===== src/rtl/lbus_burst_gen_if.sv =====
// Local-bus burst generator signal bundle: request/length/address in, strobes and status out.
// master = burst generator, slave = requester/target side.
interface lbus_burst_gen_if;
  logic        req;
  logic [7:0]  len;
  logic [31:0] addr_in;
  logic        ready_n;
  logic        ack;
  logic        busy;
  logic        ads_n;
  logic        blast;
  logic [31:0] laddr;
  logic        beat;
  logic        done;
  logic        timeout;

  modport master (
    input  req, len, addr_in, ready_n,
    output ack, busy, ads_n, blast, laddr, beat, done, timeout
  );

  modport slave (
    output req, len, addr_in, ready_n,
    input  ack, busy, ads_n, blast, laddr, beat, done, timeout
  );
endinterface


===== src/rtl/lbus_burst_gen.sv =====
// Local-bus burst generator: address phase, counted data beats with wait states, fully registered outputs.
// Optional wait-state abort enabled by defining LBUS_WAIT_TIMEOUT_EN.
module lbus_burst_gen #(
  parameter int unsigned TMO_CYCLES = 64
) (
  input logic              clk,
  input logic              rst,
  lbus_burst_gen_if.master bus
);

  typedef enum logic [1:0] {S_IDLE, S_ADDR, S_DATA, S_FIN} state_t;

  state_t      state_q, state_d;
  logic [8:0]  cnt_q, cnt_d;
  logic        ack_d, busy_d, ads_n_d, blast_d, beat_d, done_d;
  logic [31:0] laddr_d;

  if (TMO_CYCLES < 2 || TMO_CYCLES > 255) begin : g_bad_tmo
    $error("lbus_burst_gen: TMO_CYCLES must be in 2..255");
  end

`ifdef LBUS_WAIT_TIMEOUT_EN
  logic [7:0] wcnt_q, wcnt_d;
  logic       abort_q, abort_d;
  logic       timeout_d;
`else
  assign bus.timeout = 1'b0;
`endif

  always_comb begin
    state_d = state_q;
    cnt_d   = cnt_q;
    ack_d   = 1'b0;
    busy_d  = bus.busy;
    ads_n_d = 1'b1;
    blast_d = bus.blast;
    laddr_d = bus.laddr;
    beat_d  = 1'b0;
    done_d  = 1'b0;
`ifdef LBUS_WAIT_TIMEOUT_EN
    wcnt_d    = wcnt_q;
    abort_d   = abort_q;
    timeout_d = 1'b0;
`endif
    unique case (state_q)
      S_IDLE: begin
        if (bus.req) begin
          state_d = S_ADDR;
          ack_d   = 1'b1;
          busy_d  = 1'b1;
          ads_n_d = 1'b0;
          laddr_d = bus.addr_in;
          // LEN=0 encodes 256 beats: the zero test supplies the 9th bit
          cnt_d   = {(bus.len == 8'd0), bus.len};
        end
      end
      S_ADDR: begin
        state_d = S_DATA;
        blast_d = (cnt_q != 9'd1);
`ifdef LBUS_WAIT_TIMEOUT_EN
        wcnt_d  = '0;
        abort_d = 1'b0;
`endif
      end
      S_DATA: begin
        if (!bus.ready_n) begin
          beat_d  = 1'b1;
          laddr_d = bus.laddr + 32'd4;
          cnt_d   = cnt_q - 9'd1;
`ifdef LBUS_WAIT_TIMEOUT_EN
          wcnt_d  = '0;
`endif
          if (cnt_q == 9'd1) begin
            state_d = S_FIN;
            blast_d = 1'b1;
          end else begin
            // BLAST is registered, so it must drop one beat early
            blast_d = (cnt_q != 9'd2);
          end
        end
`ifdef LBUS_WAIT_TIMEOUT_EN
        else if (wcnt_q == 8'(TMO_CYCLES - 1)) begin
          state_d = S_FIN;
          blast_d = 1'b1;
          abort_d = 1'b1;
        end else begin
          wcnt_d = wcnt_q + 8'd1;
        end
`endif
      end
      S_FIN: begin
        state_d = S_IDLE;
        busy_d  = 1'b0;
        done_d  = 1'b1;
        blast_d = 1'b1;
`ifdef LBUS_WAIT_TIMEOUT_EN
        timeout_d = abort_q;
        abort_d   = 1'b0;
`endif
      end
    endcase
  end

  always_ff @(posedge clk or posedge rst) begin
    if (rst) begin
      state_q   <= S_IDLE;
      cnt_q     <= '0;
      bus.ack   <= 1'b0;
      bus.busy  <= 1'b0;
      bus.ads_n <= 1'b1;
      bus.blast <= 1'b1;
      bus.laddr <= '0;
      bus.beat  <= 1'b0;
      bus.done  <= 1'b0;
`ifdef LBUS_WAIT_TIMEOUT_EN
      wcnt_q      <= '0;
      abort_q     <= 1'b0;
      bus.timeout <= 1'b0;
`endif
    end else begin
      state_q   <= state_d;
      cnt_q     <= cnt_d;
      bus.ack   <= ack_d;
      bus.busy  <= busy_d;
      bus.ads_n <= ads_n_d;
      bus.blast <= blast_d;
      bus.laddr <= laddr_d;
      bus.beat  <= beat_d;
      bus.done  <= done_d;
`ifdef LBUS_WAIT_TIMEOUT_EN
      wcnt_q      <= wcnt_d;
      abort_q     <= abort_d;
      bus.timeout <= timeout_d;
`endif
    end
  end

endmodule

===== src/flat_wrapper.sv =====
// flat-port wrapper written by rule: the top's interface ports become plain ports
module lbus_burst_gen_flat 
#(
  parameter int unsigned TMO_CYCLES = 64
)
  (clk, rst, bus_req, bus_len, bus_addr_in, bus_ready_n, bus_ack, bus_busy, bus_ads_n, bus_blast, bus_laddr, bus_beat, bus_done, bus_timeout);
  lbus_burst_gen_if bus_i ();
  input logic clk;
  input logic rst;
  input wire logic [$bits(bus_i.req)-1:0] bus_req;
  input wire logic [$bits(bus_i.len)-1:0] bus_len;
  input wire logic [$bits(bus_i.addr_in)-1:0] bus_addr_in;
  input wire logic [$bits(bus_i.ready_n)-1:0] bus_ready_n;
  output wire logic [$bits(bus_i.ack)-1:0] bus_ack;
  output wire logic [$bits(bus_i.busy)-1:0] bus_busy;
  output wire logic [$bits(bus_i.ads_n)-1:0] bus_ads_n;
  output wire logic [$bits(bus_i.blast)-1:0] bus_blast;
  output wire logic [$bits(bus_i.laddr)-1:0] bus_laddr;
  output wire logic [$bits(bus_i.beat)-1:0] bus_beat;
  output wire logic [$bits(bus_i.done)-1:0] bus_done;
  output wire logic [$bits(bus_i.timeout)-1:0] bus_timeout;
  assign bus_i.req = bus_req;
  assign bus_i.len = bus_len;
  assign bus_i.addr_in = bus_addr_in;
  assign bus_i.ready_n = bus_ready_n;
  assign bus_ack = bus_i.ack;
  assign bus_busy = bus_i.busy;
  assign bus_ads_n = bus_i.ads_n;
  assign bus_blast = bus_i.blast;
  assign bus_laddr = bus_i.laddr;
  assign bus_beat = bus_i.beat;
  assign bus_done = bus_i.done;
  assign bus_timeout = bus_i.timeout;
  lbus_burst_gen #(.TMO_CYCLES(TMO_CYCLES)) u_core (.clk(clk), .rst(rst), .bus(bus_i));
endmodule

===== config.mk =====
export PLATFORM = asap7
export DESIGN_NAME = lbus_burst_gen_flat
export DESIGN_NICKNAME = d
export VERILOG_FILES = /design/src/rtl/lbus_burst_gen_if.sv /design/src/rtl/lbus_burst_gen.sv /design/src/flat_wrapper.sv
export SDC_FILE = /design/constraint.sdc
export NUM_CORES = 1
export LEC_CHECK = 0
export BUFFER_PORTS_ARGS = -buffer_cell BUFx2_ASAP7_75t_R
export CAP_MARGIN = 25
export CELL_PAD_IN_SITES_DETAIL_PLACEMENT = 0
export CELL_PAD_IN_SITES_GLOBAL_PLACEMENT = 1
export CORE_MARGIN = 1
export CORE_UTILIZATION = 47
export CORNER = BC
export DETAILED_ROUTE_END_ITERATION = 8
export PLACE_DENSITY_LB_ADDON = 0.15
export SLEW_MARGIN = 40
export SYNTH_ARGS = -nofsm -noshare
export SYNTH_HDL_FRONTEND = slang
export SYNTH_SLANG_ARGS = --single-unit

===== constraint.sdc =====
# times in ps, capacitances in fF
create_clock -name clk -period 400 [get_ports clk]
set_clock_uncertainty 10 [all_clocks]
set_input_delay 20 -clock clk [delete_from_list [all_inputs] [get_ports clk]]
set_output_delay 20 -clock clk [all_outputs]
set_load 5 [all_outputs]

==> metrics.cfg, run 1 <==
[finish]
diodes = 0
seqCellArea_um2 = 18.6
fin_area_um2 = 59.9
area_growth_pct = 29.6
multi_input_area_um2 = 23.0
final_util_pct = 62.3
final_layout_size_suffix_gt1_share_pct = 38.2
fill_cells = 557
nets = 564

[route]
wl_per_cell_um = 1.76
vias = 4034
m3_length_um = 515
route.detailed.drc = 0
wl_m2_um = 380
finalWirelength_um = 1050
ant_nets = 0
wl_m4_um = 106
drt_first_pass_iters = 4
vias_per_cell = 6.80
drtIter0Drc = 141

[global_routing]
grt_overflow = 0
grt_first_pass_wirelength_um = 1700
grt_pass1_vias = 3727
grtUsageTotal_pct = 9.14
grt_max_degree = 41

[clock_network]
cts_setup_buffers = 0
cts_buffer_depth = 2
cts_made_buffers = 5
htree_levels = 2
cts_tree = built
clock_latency_ps = 43
cts-root-buf = BUFx2
clkTransAtPathRegs_ps = 35
clkSinkCount = 49

[worst_setup_path]
setup.worst_path.start_class = flop
crit_required_ps = 431
timing.rr.end = u_core.bus.laddr[30]$_DFFE_PP0P_
ff2ff_setup_slack_ps = 68
crit-reg2reg-launch = u_core.bus.laddr[9]$_DFFE_PP0P_
r2r_cells = 5
worstSetupPathType = flop to flop
end_kind = flop
crit_path_max_fanout = 12
arrival_ps = 363

[timing]
drv_slew = 0
worstMarginPinSlew_ps = 151
setup_viol = 0
timing.fmax_ghz = 3.01
worst_slew_margin_rel_pct = 52.7
rsz0062_at_grt = no
setup-tns-final_ps = 0
hold_viol = 0
layout_min_cycle_time_ps = 332
fin_crit_sh_pct = 83.0

[placement]
hpwl_um = 717
placed_area_um2 = 54.4
gp_congestion = 0.515
port_buffers = 81

[min_path]
whs_path_depth = 5
hold_end = u_core.bus.laddr[21]$_DFFE_PP0P_
holdCritPathClass = input port to flop
hold_path.startpoint = bus_addr_in[21]

[status]
status = complete, no violations

[logic_synthesis]
ys_dominant_reg_cell = DFFASRHQNx1
avgSynthCellArea_um2 = 0.134
yosys_warnings = 1
ys_types = 32
synthArstFlopShare_pct = 100
syn_area_um2 = 46.2
yosysSeqAreaShare_pct = 40.2
syn_inst = 344
ys_ff_latch = 49

[power_and_ir_drop]
ir_worst_vdd_mv = 8.03
p_leak_nw = 27.4
power.density_nw_per_um2 = 23300
fin_total_pwr_w = 0.00140

[floorplan]
dieArea_um2 = 142
coreArea_um2 = 96.1
ios = 83
rows = 36
fp.dieH_um = 11.9
die-width_um = 11.9
start_util_pct = 48.1

[job]
cap_violations = 0

[kinds of logic (layout without fill, tap and decap cells)]
logic type	after synthesis	after routing	synth area share [%]
other	2	50	0.189
and+or+nand+nor	83	83	17.4
buffers and inverters	81	210	9.79
xor gates and xnor gates	1	1	0.347
AOI/OAI and AO/OA	128	128	32.0
DFF	49	49	40.2
[sequential cells by signal, summed over array words and instances (netlist names)]
signal	flops
u_core.bus.laddr	32
u_core.bus.busy	1
u_core.bus.done	1
u_core.bus.ads_n	1
u_core.cnt_q	9
u_core.bus.ack	1
u_core.bus.blast	1
u_core.state_q	2
u_core.bus.beat	1
[stage by stage]
step / instances / setup slack (ps) / hold WS [ps]
after floorplan: 392 / 134 / 12.4
after global placement: 520 / 80.3 / 24.8
after detailed placement: 520 / 74.5 / 25.1
after CTS: 587 / 70.4 / 0.143
after global routing: 593 / 61.6 / 0.0167
final: 593 / 68.2 / 1.78
[Yosys cell counts, types with 7 or more instances]
cell type | instances | area share (%)
OR4x1 | 17 | 3.8
AND3x1 | 7 | 1.3
AOI22x1 | 17 | 5.4
OR5x1 | 7 | 1.8
OAI21x1 | 16 | 4.0
AOI21x1 | 8 | 2.0
OA21x2 | 16 | 3.5
OAI22x1 | 9 | 2.8
AND2x2 | 9 | 1.7
OA211x2 | 8 | 2.0
DFFASRHQNx1 | 49 | 40
BUFx2 | 25 | 3.9
AO21x1 | 38 | 7.2
OR3x1 | 27 | 5.1
INVx1 | 53 | 5.0
[worst max-delay path: stages (launching register included)]
cell	delay, ps
DFFASRHQNx1	69
OR5x1	54
OR5x1	62
OR5x1	71
OR4x1	34
OA211x2	27
[placed cells by master, fill, tap and decap left out, types with 2 or more instances in the layout]
cell type and instances:
NOR2x1 3, OAI22x1 9, BUFx2 151, AO21x1 38, AND2x2 9, OA21x2 16, AOI21x1 8, AND4x1 3
NAND2x1 3, TIEHIx1 49, OA22x2 3, AND3x1 7, AO32x1 4, DFFASRHQNx1 49, AOI22x1 17, AO22x1 6
OAI21x1 16, OR3x1 27, INVx1 53, NOR3x1 3, BUFx3 2, OR2x2 3, OR5x1 7, OA211x2 8
OR4x1 17
[layout make-up]
class / instances / share of cell area [%]
tie: 50 / 3.65
tap: 72 / 3.51
inverter: 53 / 3.87
clock buffer: 6 / 0.901
sequential: 49 / 31.0
clock inverter: 2 / 0.268
multi-input combinational: 212 / 38.4
timing repair buffer: 149 / 18.3
[power breakdown]
| group | internal (W) | switching [W] | total (W) |
|---|---|---|---|
| registers | 0.000318 | 0.000125 | 0.000443 |
| clock network | 0.0000317 | 0.0000628 | 0.0000945 |
| logic | 0.000372 | 0.000487 | 0.000859 |
| total | 0.000721 | 0.000675 | 0.00140 |
[per-layer routing]
metal,up-vias,GRT usage [%],share of wire (%)
M1,1531,-,-
M2,2181,20.7,36
M3,271,18.7,49
M4,51,2.83,10
M5,0,2.37,4.1
M6,0,0,0
M7,-,0,0
[what timing repair did]
item | in CTS | in global routing
gates resized for setup | 0 | 0
hold endpoints to repair | 50 | 6
hold buffers | 59 | 6
[how the worst max path moves through the flow]
stage	depth (start not counted)	start	to	slack [ps]
3_3_place_gp	5	u_core.bus.laddr[9]$_DFFE_PP0P_	u_core.bus.laddr[30]$_DFFE_PP0P_	80
2_1_floorplan	7	u_core.bus.laddr[11]$_DFFE_PP0P_	u_core.bus.laddr[28]$_DFFE_PP0P_	134
5_1_grt	5	u_core.bus.laddr[9]$_DFFE_PP0P_	u_core.bus.laddr[30]$_DFFE_PP0P_	62
4_1_cts	5	u_core.bus.laddr[9]$_DFFE_PP0P_	u_core.bus.laddr[30]$_DFFE_PP0P_	70
6_report	5	u_core.bus.laddr[9]$_DFFE_PP0P_	u_core.bus.laddr[30]$_DFFE_PP0P_	68
3_5_place_dp	5	u_core.bus.laddr[9]$_DFFE_PP0P_	u_core.bus.laddr[30]$_DFFE_PP0P_	74
(Power assumes the default switching activity.)
==> inputs of run 2 (changes only) <==
--- a/config.mk
+++ b/config.mk
@@ -10,7 +10,7 @@
 export CELL_PAD_IN_SITES_DETAIL_PLACEMENT = 0
 export CELL_PAD_IN_SITES_GLOBAL_PLACEMENT = 1
 export CORE_MARGIN = 1
-export CORE_UTILIZATION = 47
+export CORE_UTILIZATION = 43
 export CORNER = BC
 export DETAILED_ROUTE_END_ITERATION = 8
 export PLACE_DENSITY_LB_ADDON = 0.15
==> constraint.sdc (replaced) <==
# times in ps, capacitances in fF
create_clock -name clk -period 340 [get_ports clk]
set_clock_uncertainty 10 [all_clocks]
set_input_delay 17 -clock clk [delete_from_list [all_inputs] [get_ports clk]]
set_output_delay 17 -clock clk [all_outputs]
set_load 5 [all_outputs]
==> metrics.cfg, run 2 (synthesized netlist as in run 1, its figures left out) <==
[timing]
timing.fmax_ghz = 3.38  ; was 3.01 GHz
fin_crit_sh_pct = 87.0  ; was 83.0%
setup_viol = 0  ; unchanged
layout_min_cycle_time_ps = 296  ; was 332 ps
drv_slew = 0  ; unchanged
setup-tns-final_ps = 0  ; unchanged
post-route-worst-setup-slack_ps = 44.3  ; was 68.2 ps
worst_slew_margin_rel_pct = 61.0  ; was 52.7%
hold_viol = 0  ; unchanged
rsz0062_at_grt = no  ; unchanged
worstMarginPinSlew_ps = 125  ; was 151 ps

[worst_setup_path]
cp_slowest_cell = OR5x1  ; unchanged
path_buf_inv = 0  ; unchanged
crit_path_max_fanout = 12  ; unchanged
cpPeakStageDelay_ps = 64  ; was 71 ps
end_kind = flop  ; unchanged
worstSetupPathType = flop to flop  ; unchanged
crit_chain = OR5x1, OR5x1, OR5x1, OR4x1, OA211x2  ; unchanged
critPathTopFamily = simple AND/OR/NAND/NOR gates  ; unchanged
crit_top_cell = OR5x1  ; unchanged
arrival_ps = 327  ; was 363 ps
setup.worst_path.start_class = flop  ; unchanged
crit_required_ps = 371  ; was 431 ps

[clock_network]
cts_tree = built  ; unchanged
cts-root-buf = BUFx2  ; unchanged
htree_levels = 2  ; unchanged
clkSinkCount = 49  ; unchanged
cts_setup_buffers = 0  ; unchanged
clock_latency_ps = 43  ; about the same
cts_resized = 0  ; unchanged
cts_made_buffers = 5  ; unchanged
cts_buffer_depth = 2  ; unchanged
clkTransAtPathRegs_ps = 33  ; was 35 ps

[floorplan]
die-width_um = 12.4  ; was 11.9 um
fp.dieH_um = 12.4  ; was 11.9 um
rows = 38  ; was 36
coreArea_um2 = 106  ; was 96.1 um2
dieArea_um2 = 153  ; was 142 um2
start_util_pct = 43.6  ; was 48.1%
ios = 83  ; unchanged

[min_path]
holdCritPathClass = input port to flop  ; unchanged

[finish]
final_util_pct = 58.7  ; was 62.3%
final_layout_size_suffix_gt1_share_pct = 41.6  ; was 38.2%
top_regs = u_core.bus.laddr x32, u_core.cnt_q x9, u_core.state_q x2  ; unchanged
diodes = 0  ; unchanged
largest_reg_flops = 32  ; unchanged
mostFrequentLayoutCell = BUFx2  ; unchanged
final_cell_mix = BUFx2 (177), INVx1 (53), DFFASRHQNx1 (49), TIEHIx1 (49), AO21x1 (38)  ; was BUFx2 (151), INVx1 (53), DFFASRHQNx1 (49), TIEHIx1 (49), AO21x1 (38)
area_growth_pct = 34.5  ; was 29.6%
nets = 594  ; was 564
regMostFlops = u_core.bus.laddr  ; unchanged

[route]
drtIter0Drc = 86  ; was 141
wl_m4_um = 93  ; was 106 um
finalWirelength_um = 1090  ; was 1050 um
route.detailed.drc = 0  ; unchanged
drt_first_pass_iters = 3  ; was 4
m3_length_um = 521  ; was 515 um
vias_per_cell = 6.55  ; was 6.80
wl_m2_um = 432  ; was 380 um
wl_per_cell_um = 1.74  ; was 1.76 um
ant_nets = 0  ; unchanged
vias = 4109  ; was 4034

[power_and_ir_drop]
p_leak_nw = 28.9  ; was 27.4 nW
ir_worst_vdd_mv = 8.03  ; about the same
fin_total_pwr_w = 0.00168  ; was 0.00140 W
power.density_nw_per_um2 = 27100  ; was 23300 nW/um2

[status]
status = complete, no violations  ; unchanged

[job]
cap_violations = 0  ; unchanged

[global_routing]
grt_max_degree = 50  ; was 41
grtUsageTotal_pct = 8.82  ; was 9.14%
grt_first_pass_wirelength_um = 1780  ; was 1700 um
grt_pass1_vias = 3903  ; was 3727
grt_overflow = 0  ; unchanged

[placement]
port_buffers = 81  ; unchanged
place_ws_ps = 50.5  ; was 74.5 ps
gp_congestion = 0.542  ; was 0.515
hpwl_um = 728  ; was 717 um

## run 2: metrics by stage
step,cells,hold WS [ps],instance area (um2)
4_1_cts,622,0.0530,61.8
6_report,627,2.40,62.1
2_1_floorplan,392,9.41,48.3
3_3_place_gp,531,21.8,55.1
3_5_place_dp,531,22.1,55.1
5_1_grt,627,0.315,62.1
## run 2: layout make-up
type | instances | area [um2]
fill | 605 | 43.7
inverter | 53 | 2.32
tap | 76 | 2.22
clock buffer | 8 | 0.583
sequential | 49 | 18.6
multi-input combinational | 212 | 23.0
tie | 50 | 2.19
timing repair buffer | 179 | 13.3
## run 2: final timing paths
kind	startpoint	endpoint	slack, ps	cells after the start
max in group asynchronous	rst	u_core.bus.blast$_DFFE_PP1P_	262	4
worst min register to register	u_core.bus.busy$_DFFE_PP0P_	u_core.bus.busy$_DFFE_PP0P_	29	1
worst max register to register	u_core.bus.laddr[11]$_DFFE_PP0P_	u_core.bus.laddr[30]$_DFFE_PP0P_	44	5
worst min-delay path	bus_ready_n	u_core.bus.blast$_DFFE_PP1P_	2	4
min in group asynchronous	rst	u_core.bus.done$_DFF_PP0_	6	4
worst max-delay path	u_core.bus.laddr[11]$_DFFE_PP0P_	u_core.bus.laddr[30]$_DFFE_PP0P_	44	5
## run 2: repair_timing
item / CTS / global route
hold endpoints to repair: 67 / 5
hold buffers: 83 / 5
setup endpoints to repair: 0 / 0
## run 2: worst min-delay path, cell delays in order
cell and delay, ps:
BUFx2 10, BUFx2 16, OA211x2 20, AOI21x1 6
## run 2: per-layer routing
| metal | share of wire, % | global-route usage, % | vias to the layer above |
|---|---|---|---|
| M7 | 0 | 0 | - |
| M4 | 8.5 | 2.61 | 50 |
| M6 | 0 | 0 | 0 |
| M3 | 48 | 17.5 | 232 |
| M1 | - | - | 1591 |
| M5 | 3.8 | 2.61 | 0 |
| M2 | 40 | 20.5 | 2236 |
## run 2: power breakdown
part / switching, W / internal, W
Combinational: 0.000607 / 0.000475
Sequential: 0.000127 / 0.000374
Clock: 0.0000702 / 0.0000312
